## src/rtl/uart_rx.sv

```systemverilog
// 8N1 UART receiver: 2-flop synchronizer, mid-bit sampling FSM, one-entry valid/ready holding register.
// Sticky frame_error/overrun flags; a set event in the same cycle as err_clear wins.
module uart_rx #(
    parameter int CLK_FREQ  = 50_000_000,
    parameter int BAUD_RATE = 115_200
) (
    input  logic       clk,
    input  logic       rst,
    input  logic       rx,
    output logic [7:0] data,
    output logic       valid,
    input  logic       ready,
    output logic       frame_error,
    output logic       overrun,
    input  logic       err_clear,
    output logic       busy
);
    localparam int DIV  = CLK_FREQ / BAUD_RATE;
    localparam int HALF = DIV / 2;
    localparam logic [15:0] DIV_LAST  = 16'(DIV - 1);
    localparam logic [15:0] HALF_LAST = 16'(HALF - 1);

    typedef enum logic [2:0] {IDLE, START, DATA, STOP, WAIT_HIGH} state_t;

    state_t      state;
    logic [15:0] cnt;
    logic [2:0]  bit_idx;
    logic [7:0]  shift;
    logic        rx_m;
    logic        rx_s;

    assign busy = (state != IDLE);

    always_ff @(posedge clk) begin
        if (rst) begin
            state       <= IDLE;
            cnt         <= '0;
            bit_idx     <= '0;
            shift       <= '0;
            data        <= '0;
            valid       <= 1'b0;
            frame_error <= 1'b0;
            overrun     <= 1'b0;
            rx_m        <= 1'b1;
            rx_s        <= 1'b1;
        end else begin
            rx_m <= rx;
            rx_s <= rx_m;

            // Clears come first so that set events further down take priority.
            if (err_clear) begin
                frame_error <= 1'b0;
                overrun     <= 1'b0;
            end
            if (valid && ready)
                valid <= 1'b0;

            case (state)
                IDLE: begin
                    cnt <= '0;
                    if (!rx_s)
                        state <= START;
                end
                START: begin
                    if (cnt == HALF_LAST) begin
                        cnt <= '0;
                        if (!rx_s) begin
                            state   <= DATA;
                            bit_idx <= '0;
                        end else begin
                            state <= IDLE;
                        end
                    end else begin
                        cnt <= cnt + 16'd1;
                    end
                end
                DATA: begin
                    if (cnt == DIV_LAST) begin
                        cnt     <= '0;
                        shift   <= {rx_s, shift[7:1]};
                        bit_idx <= bit_idx + 3'd1;
                        if (bit_idx == 3'd7)
                            state <= STOP;
                    end else begin
                        cnt <= cnt + 16'd1;
                    end
                end
                STOP: begin
                    if (cnt == DIV_LAST) begin
                        cnt <= '0;
                        if (rx_s) begin
                            state <= IDLE;
                            if (!valid || ready) begin
                                data  <= shift;
                                valid <= 1'b1;
                            end else begin
                                overrun <= 1'b1;
                            end
                        end else begin
                            frame_error <= 1'b1;
                            state       <= WAIT_HIGH;
                        end
                    end else begin
                        cnt <= cnt + 16'd1;
                    end
                end
                WAIT_HIGH: begin
                    // A held-low line (break) must not be mistaken for a new start bit.
                    cnt <= '0;
                    if (rx_s)
                        state <= IDLE;
                end
                default: begin
                    state <= IDLE;
                    cnt   <= '0;
                end
            endcase
        end
    end
endmodule
```

## config.mk

```make
export PLATFORM = ihp-sg13g2
export DESIGN_NAME = uart_rx
export DESIGN_NICKNAME = d
export VERILOG_FILES = /design/src/rtl/uart_rx.sv
export SDC_FILE = /design/constraint.sdc
export NUM_CORES = 1
export LEC_CHECK = 0
export BUFFER_PORTS_ARGS = -buffer_cell sg13g2_buf_2
export CORE_MARGIN = 24
export CORE_UTILIZATION = 53
export DETAILED_ROUTE_END_ITERATION = 10
export PLACE_DENSITY = 0.81
export SLEW_MARGIN = 5
export SYNTH_ARGS = -nofsm -noshare
export SYNTH_HDL_FRONTEND = slang
export SYNTH_SLANG_ARGS = --single-unit
```

## constraint.sdc

```tcl
create_clock -name clk -period 1.1 [get_ports clk]
set_input_delay 0.055 -clock clk [delete_from_list [all_inputs] [get_ports clk]]
set_output_delay 0.055 -clock clk [all_outputs]
set_load 0.02 [all_outputs]
```

==> results of run 1 <==
==> cell type report <==
type | count | share of cell area
tie cells | 43 | 0.0600
repair buffers | 72 | 0.140
inverters | 7 | 0.00733
clock inverters | 5 | 0.00524
clock buffers | 9 | 0.0251
flip-flops and latches | 43 | 0.408
multi-input cells | 166 | 0.355
==> power by group through the flow <==
stage / sequential [mW] / combinational (mW) / clock, mW
2_1_floorplan: 2.14 / 0.0679 / 0
3_3_place_gp: 2.14 / 0.0937 / 0
3_5_place_dp: 2.14 / 0.0965 / 0
4_1_cts: 2.12 / 0.0989 / 0.693
5_1_grt: 2.11 / 0.120 / 0.756
6_report: 2.12 / 0.107 / 0.671
==> per-layer routing <==
layer   wire (microns)  vias to the layer above  part of all wire
Metal5               0                        -                 0
Metal4             133                        0             0.020
Metal3            3030                       37              0.44
Metal2            3650                      791              0.54
Metal1               -                     1004                 -
==> state kept, by name, summed over array words and instances, names as in the netlist <==
register / count
bit_idx: 3
cnt: 16
data: 8
frame_error: 1
overrun: 1
rx_m: 1
rx_s: 1
shift: 8
state: 3
valid: 1
==> layout by cell type (no fill, tap or decap), types with 2 or more instances in the layout <==
cell / netlist / routed
tiehi: 1 / 43
dfrbpq_1: 43 / 36
buf_1: 4 / 36
buf_2: 2 / 25
nor2_1: 28 / 20
buf_4: 1 / 13
inv_1: 7 / 12
nand4_1: 12 / 12
nand2b_1: 12 / 12
nor2b_1: 14 / 11
nand2_2: 8 / 11
mux2_1: 9 / 9
a21oi_2: 8 / 9
xor2_1: 9 / 9
nor2_2: 0 / 8
nand2_1: 10 / 7
o21ai_1: 7 / 7
nand3_1: 7 / 7
dfrbpq_2: 0 / 7
nor3_1: 8 / 5
xnor2_1: 5 / 5
buf_8: 1 / 5
and4_1: 4 / 4
nor3_2: 1 / 4
a21oi_1: 5 / 4
nor2b_2: 0 / 3
a22oi_1: 3 / 3
a21o_1: 5 / 3
and2_1: 3 / 2
a21o_2: 0 / 2
a221oi_1: 2 / 2
or2_1: 2 / 2
==> worst max-delay path: stages, from the launching register on <==
cell,delay [ns]
dfrbpq_2,0.19
nor4_2,0.16
nand4_1,0.16
buf_4,0.12
nor3_2,0.09
buf_8,0.11
buf_8,0.07
nand2b_1,0.08
a21oi_2,0.06
==> logic make-up after synthesis <==
| kind of cell | count (synthesis) | synth area share |
|---|---|---|
| AOI/OAI and AO/OA | 30 | 0.0875 |
| xor gates and xnor gates | 14 | 0.0508 |
| buffers and inverters | 15 | 0.0309 |
| DFF | 43 | 0.527 |
| muxes | 9 | 0.0408 |
| other | 1 | 0.00181 |
| and+or+nand+nor | 113 | 0.261 |
==> repair_timing <==
item | 4_1_cts | 5_1_grt
hold endpoints to repair | 1 | 0
pin swaps | 8 | 26
endpoints found under the setup margin | 32 | 38
hold buffers | 1 | 0
setup buffers | 0 | 5
gates resized for setup | 5 | 28
==> metrics by stage <==
stage	TNS, ns	total power [mW]	utilization	cells
after floorplan	-0.0114	2.21	-	267
after CTS	-0.804	2.91	0.702	340
after global routing	-3.59	2.99	0.723	345
after global placement	-0.312	2.24	0.674	325
after detailed placement	-0.667	2.24	0.674	325
final	-0.683	2.90	0.723	345
==> final timing paths <==
check / start / to / slack, ns / cells after the start
hold reg to reg: rx_m / rx_s / 0.29 / 1
setup reg to reg: cnt[11] / shift[5] / -0.06 / 8
setup / recovery: cnt[11] / shift[5] / -0.06 / 8
hold / removal: rst / bit_idx[1] / 0.009 / 2
==> impl_metrics.json, run 1 <==
{
  "drtAntennaViolNets": 0,
  "clockBufferDepth": 2,
  "vias": 1832,
  "dp_hpwl_microns": 5070,
  "yosys.area.top_type": "dfrbpq_1",
  "status": "finished, violations left",
  "vias_per_cell": 5.31,
  "num-fill-cells": 314,
  "metal3_usage": 0.0858,
  "fmax_mhz": 860,
  "drv_fanout": 0,
  "p_seq_frac": 0.731,
  "multi_input_area_sq_mm": 0.00185,
  "end_kind": "flip-flop",
  "drv_cap": 0,
  "setup_viol_count_final": 22,
  "startpoint_type": "flip-flop",
  "top_usage_layer": "Metal2",
  "cts_sinks": 43,
  "use_metal2": 0.126,
  "grt_max_degree": 9,
  "hold_viol_final": 0,
  "path_max_fanout": 5,
  "clk_pin_slew_worst_paths_ns": 0.05,
  "synth_area_per_cell_sq_um": 17.8,
  "drt_first_pass_iters": 4,
  "grt-ovfl-total": 0,
  "synth_area_sq_mm": 0.00400,
  "violations": "negative setup slack",
  "min_period_ns": 1.16,
  "synth.distinct_cells": 32,
  "wl_per_cell_microns": 19.7,
  "cts-root-buf": "buf_4",
  "core_area_sq_mm": 0.00719,
  "drtIter0Drc": 98,
  "criticalPathCategory": "reg2reg",
  "ff_latch_area_sq_mm": 0.00212,
  "yosysWarnings": 1,
  "synthTopCellsByCount": "dfrbpq_1 (43), nor2_1 (28), nor2b_1 (14), nand2b_1 (12), nand4_1 (12)",
  "clk_latency_ns": 0.22,
  "dieArea_sq_mm": 0.0182,
  "slew_headroom": 0.923,
  "worst_slew_pin_slew_ns": 0.193,
  "grt_pass1_vias": 1876,
  "tap_cells": 0,
  "yosysTopAreaCellShare": 0.527,
  "h-tree-depth": 3,
  "grtUsageTotal": 0.0520,
  "final_max_slew_viol_count": 0,
  "synth.yosys.seq_area_share": 0.527,
  "initial_utilization": 0.557,
  "cts_buffers": 9,
  "grt_pass1_wl_microns": 10800,
  "cp.required_ns": 1.20,
  "routed_wl_microns": 6810,
  "peakVddDrop_v": 0.00325,
  "timing.hold.ws_ns": 0.00856,
  "combPwrFrac": 0.037,
  "antenna_found_initial": 0,
  "die_x_microns": 135,
  "die_y_microns": 135,
  "clock_skew_ns": 0.00553,
  "worst_hold_path_type": "in2reg",
  "fin_area_sq_mm": 0.00520,
  "p_clk_frac": 0.232,
  "ys_ff_latch": 43,
  "rsz0062_at_grt": "true",
  "post-place-ws_ns": -0.0714,
  "nNetsFinal": 347,
  "p_sw_frac": 0.150,
  "worstPathArrival_ns": 1.27,
  "grt.metal4_usage": 0.000516,
  "ys_top_cells_by_area": "dfrbpq_1 (53%), nor2_1 (5.1%), mux2_1 (4.1%)",
  "post-route-period-util": 1.06,
  "power_density_mw_per_mm2": 557,
  "ioPinCount": 17,
  "area_growth_pct": 30.0,
  "gp_congestion": 0.513,
  "n_antenna_cell": 0,
  "postPlaceCellArea_sq_mm": 0.00484,
  "drive_gt1_frac": 0.264,
  "port_buffers": 16,
  "fp-row-count": 22,
  "power_leakage_nw": 157,
  "synthCells": 225,
  "drc": 0,
  "synth_most_common_cell": "dfrbpq_1",
  "power.internal_mw": 2.46,
  "ys_dominant_reg_cell": "dfrbpq_1",
  "p_switching_mw": 0.433,
  "cts_tree": "done",
  "setup_slack_ns": -0.0624
}
No activity file was read; power rests on OpenSTA's default activity.
==> run 2: changes to the inputs <==
==> constraint.sdc (replaced) <==
create_clock -name clk -period 1.1 [get_ports clk]
set_input_delay 0.275 -clock clk [delete_from_list [all_inputs] [get_ports clk]]
set_output_delay 0.275 -clock clk [all_outputs]
set_load 0.02 [all_outputs]
==> impl_metrics.json, run 2 (synthesis results as in run 1) <==
{
  "grtUsageTotal": 0.0557,
  "cts_sinks": 43,
  "grt_max_degree": 9,
  "drtIter0Drc": 97,
  "setup_viol_count_final": 28,
  "antenna_found_initial": 0,
  "worstPathArrival_ns": 1.30,
  "drive_gt1_frac": 0.282,
  "status": "finished, violations left",
  "post-place-ws_ns": -0.0757,
  "tap_cells": 0,
  "place_inst": 325,
  "drc": 0,
  "postPlaceCellArea_sq_mm": 0.00485,
  "cts-root-buf": "buf_4",
  "vias": 1885,
  "area_growth_pct": 32.4,
  "power_leakage_nw": 148,
  "final_max_slew_viol_count": 0,
  "rsz0062_at_grt": "true",
  "criticalPathCategory": "reg2reg",
  "worstHoldPathCells": 2,
  "cp.required_ns": 1.21,
  "wl_per_cell_microns": 20.2,
  "setup_slack_ns": -0.0880,
  "initial_utilization": 0.557,
  "top_regs": "cnt (16), data (8), shift (8)",
  "worst_slew_pin_slew_ns": 0.187,
  "worst_hold_path_type": "in2reg",
  "post-route-period-util": 1.08,
  "drv_fanout": 0,
  "fp-row-count": 22,
  "r2r_slack_ns": -0.09,
  "worstRegToRegCells": 6,
  "path_max_fanout": 5,
  "final_common_cell": "tiehi",
  "drt_first_pass_iters": 5,
  "min_from": "rst",
  "clk_pin_slew_worst_paths_ns": 0.05,
  "die_y_microns": 135,
  "fin_area_sq_mm": 0.00529,
  "startpoint_type": "flip-flop",
  "die_x_microns": 135,
  "final_cell_count_no_fill": 351,
  "min_period_ns": 1.19,
  "routed_wl_microns": 7090,
  "clk_latency_ns": 0.23,
  "num-fill-cells": 329,
  "startpoint": "cnt[13]",
  "ioPinCount": 17,
  "largest_register_ffs": 16,
  "hold_viol_final": 0,
  "cts_buffers": 9,
  "drtAntennaViolNets": 0,
  "cts_tree": "done",
  "port_buffers": 16,
  "power_density_mw_per_mm2": 548,
  "drv_cap": 0,
  "nNetsFinal": 353,
  "grt-ovfl-total": 0,
  "largest-register": "cnt",
  "postCtsHoldBufs": 0,
  "gp_congestion": 0.520,
  "grt_pass1_wl_microns": 11200,
  "slew_headroom": 0.925,
  "r2r-start": "cnt[13]",
  "end_kind": "flip-flop",
  "layout_common_cells": "tiehi (43), buf_1 (40), dfrbpq_1 (36)",
  "core_area_sq_mm": 0.00719,
  "n_antenna_cell": 0,
  "h-tree-depth": 3,
  "peakVddDrop_v": 0.00333,
  "dp_hpwl_microns": 5290,
  "grt_pass1_vias": 1946,
  "clock_skew_ns": 0.00635,
  "clockBufferDepth": 2,
  "violations": "negative setup slack",
  "fmax_mhz": 842,
  "vias_per_cell": 5.37,
  "dieArea_sq_mm": 0.0182
}
-- run 2: critical path: stages (launching register included) --
cell and delay [ns]:
dfrbpq_1 0.19, nor4_2 0.19, nand4_1 0.13, buf_4 0.13, o21ai_1 0.09, nand3_1 0.17, mux2_1 0.17
-- run 2: per-stage QoR --
step	hold slack [ns]	utilization	power [mW]	setup TNS (ns)
after floorplan	0.266	-	2.21	-0.0114
after global placement	0.272	0.676	2.24	-0.144
after detailed placement	0.278	0.676	2.24	-1.16
after CTS	0.188	0.716	2.91	-1.15
after global routing	0.183	0.737	2.99	-3.46
final	0.199	0.737	2.90	-1.22
-- run 2: worst paths after layout --
kind	endpoint
setup reg to reg	state[2]
hold / removal	state[1]
hold reg to reg	rx_s
setup / recovery	state[2]
-- run 2: final cells by class --
type | count | area (sq um) | share of cell area
Clock inverter | 5 | 27.2 | 0.00514
Inverter | 7 | 38.1 | 0.00720
Tie cell | 43 | 312 | 0.0590
Timing Repair Buffer | 78 | 793 | 0.150
Clock buffer | 9 | 131 | 0.0247
Multi-Input combinational cell | 166 | 1870 | 0.354
Sequential cell | 43 | 2120 | 0.400
-- run 2: where the power goes --
part	switching, mW	total [mW]	internal (mW)
Sequential	0.00479	2.12	2.11
Combinational	0.0751	0.114	0.0391
Clock	0.356	0.670	0.314
-- run 2: routing by layer --
layer   GRT usage  vias up  wire length [microns]
Metal3     0.0866       39                   3030
Metal2      0.141      835                   3880
Metal1          -     1011                      -
Metal4    0.00103        0                    181
Metal5          0        -                      0
-- run 2: what timing repair did --
action                                  4_1_cts  5_1_grt
endpoints found under the setup margin       35       39
pin swaps                                    17       22
resized for setup                            13       25
setup buffers                                 5        7
==> run 3: changes to the inputs <==
--- a/config.mk
+++ b/config.mk
@@ -7,9 +7,10 @@
 export LEC_CHECK = 0
 export BUFFER_PORTS_ARGS = -buffer_cell sg13g2_buf_2
 export CORE_MARGIN = 24
-export CORE_UTILIZATION = 53
+export CORE_UTILIZATION = 55
+export CTS_BUF_LIST = sg13g2_buf_4 sg13g2_buf_8
 export DETAILED_ROUTE_END_ITERATION = 10
-export PLACE_DENSITY = 0.81
+export PLACE_DENSITY = 0.83
 export SLEW_MARGIN = 5
 export SYNTH_ARGS = -nofsm -noshare
 export SYNTH_HDL_FRONTEND = slang
==> impl_metrics.json, run 3 (synthesis results as in run 1) <==
{
  "worst_slew_pin_slew_ns": 0.205,
  "vias": 1873,
  "layout_common_cells": "tiehi (43), buf_1 (40), dfrbpq_1 (36)",
  "drv_cap": 0,
  "vias_per_cell": 5.25,
  "largest-register": "cnt",
  "h-tree-depth": 3,
  "dr_wl_metal3_microns": 2830,
  "setup_slack_ns": -0.0674,
  "cts-root-buf": "buf_4",
  "combPwrFrac": 0.036,
  "die_x_microns": 133,
  "dieArea_sq_mm": 0.0178,
  "wl_per_cell_microns": 19.0,
  "grt_max_degree": 9,
  "min_to": "rx_m",
  "power_leakage_nw": 126,
  "routed_wl_microns": 6800,
  "largest_register_ffs": 16,
  "dr_wl_metal4_microns": 156,
  "drc": 0,
  "drtAntennaViolNets": 0,
  "antenna_found_initial": 0,
  "initial_utilization": 0.593,
  "status": "finished, violations left",
  "p_switching_mw": 0.433,
  "startpoint_type": "flip-flop",
  "slew_headroom": 0.918,
  "power.internal_mw": 2.47,
  "area_growth_pct": 31.4,
  "fp-row-count": 21,
  "min_from": "rx",
  "hold_viol_final": 0,
  "grtUsageTotal": 0.0561,
  "metal2_length_microns": 3820,
  "ff_latch_area_sq_mm": 0.00212,
  "die_y_microns": 133,
  "cts_sinks": 43,
  "clock_skew_ns": 0.00574,
  "p_sw_frac": 0.149,
  "grt-ovfl-total": 0,
  "fmax_mhz": 857,
  "tap_cells": 0,
  "r2r_end": "overrun",
  "peakVddDrop_v": 0.00472,
  "num-fill-cells": 270,
  "rsz0062_at_grt": "true",
  "r2r_slack_ns": -0.07,
  "drive_gt1_frac": 0.263,
  "post-route-period-util": 1.06,
  "final_common_cell": "tiehi",
  "final_max_slew_viol_count": 0,
  "p_clk_frac": 0.233,
  "multi_input_area_sq_mm": 0.00184,
  "clk_pin_slew_worst_paths_ns": 0.05,
  "worstRegToRegCells": 8,
  "top_usage_layer": "Metal2",
  "violations": "negative setup slack",
  "clk_latency_ns": 0.23,
  "port_buffers": 16,
  "timing.hold.ws_ns": 0.218,
  "drt_first_pass_iters": 4,
  "use_metal2": 0.149,
  "worstPathArrival_ns": 1.27,
  "cp.required_ns": 1.20,
  "end_kind": "flip-flop",
  "path_max_fanout": 3,
  "fin_util": 0.779,
  "dp_hpwl_microns": 5170,
  "n_antenna_cell": 0,
  "grt_pass1_wl_microns": 11200,
  "worstHoldPathCells": 2,
  "ioPinCount": 17,
  "worst_hold_path_type": "in2reg",
  "setup_viol_count_final": 22,
  "drv_fanout": 0,
  "startpoint": "cnt[11]",
  "clockBufferDepth": 2,
  "grt_pass1_vias": 1932,
  "postCtsHoldBufs": 0,
  "metal3_usage": 0.0822,
  "power_density_mw_per_mm2": 551,
  "criticalPathCategory": "reg2reg",
  "gp_congestion": 0.488,
  "grt.metal4_usage": 0.00130,
  "nNetsFinal": 357,
  "min_period_ns": 1.17,
  "power_mw": 2.90,
  "cts_tree": "done",
  "cts_buffers": 9,
  "top_regs": "cnt (16), data (8), shift (8)",
  "drtIter0Drc": 115,
  "core_area_sq_mm": 0.00674,
  "fin_tns_setup_ns": -0.975,
  "r2r-start": "cnt[11]",
  "p_seq_frac": 0.730
}
==> run 3: worst max-delay path by stage <==
stage                      end  slack, ns  cells after the start
floorplan             shift[6]      -0.01                      6
global placement    bit_idx[2]      -0.05                      7
detailed placement     data[7]      -0.08                      6
CTS                    data[7]      -0.07                      6
global route          state[0]      -0.17                      8
finish                 overrun      -0.07                      8
==> run 3: repair_timing <==
| action | in CTS | in global routing |
|---|---|---|
| setup endpoints to repair | 28 | 39 |
| pin swaps | 14 | 20 |
| setup buffers | 4 | 7 |
| gates resized for setup | 10 | 33 |
| cloned | 0 | 0 |
==> run 3: stage by stage <==
step / setup slack, ns / cell area [sq um] / instances
after floorplan: -0.0114 / 4320 / 267
after global placement: -0.0473 / 4820 / 331
after detailed placement: -0.0772 / 4820 / 331
after CTS: -0.0654 / 5070 / 351
after global routing: -0.171 / 5260 / 357
final: -0.0674 / 5260 / 357
==> run 3: area by class of cell <==
class                   instances  share of cell area
tie cells                      43              0.0594
repair buffers                 82               0.148
clock inverters                 7             0.00725
clock buffers                   9              0.0249
inverters                       7             0.00725
flip-flops and latches         43               0.403
multi-input cells             166               0.350
==> run 3: critical path, stage by stage (launching register included) <==
cell and delay (ns):
dfrbpq_2 0.19, nor4_2 0.17, nand4_1 0.12, buf_2 0.12, buf_1 0.08, nor2_2 0.06
buf_2 0.08, nand4_1 0.12, a21oi_1 0.09
==> run 3: metal layers <==
layer   vias up  part of all wire
Metal5        -                 0
Metal4        0             0.023
Metal3       29              0.42
Metal2      817              0.56
Metal1     1027                 -
==> run 3: power by group through the flow <==
| stage | logic (mW) | clock network (mW) | registers (mW) |
|---|---|---|---|
| 3_5_place_dp | 0.0969 | 0 | 2.14 |
| 5_1_grt | 0.120 | 0.765 | 2.11 |
| 2_1_floorplan | 0.0679 | 0 | 2.14 |
| 4_1_cts | 0.0992 | 0.688 | 2.11 |
| 6_report | 0.105 | 0.676 | 2.12 |
| 3_3_place_gp | 0.0960 | 0 | 2.14 |
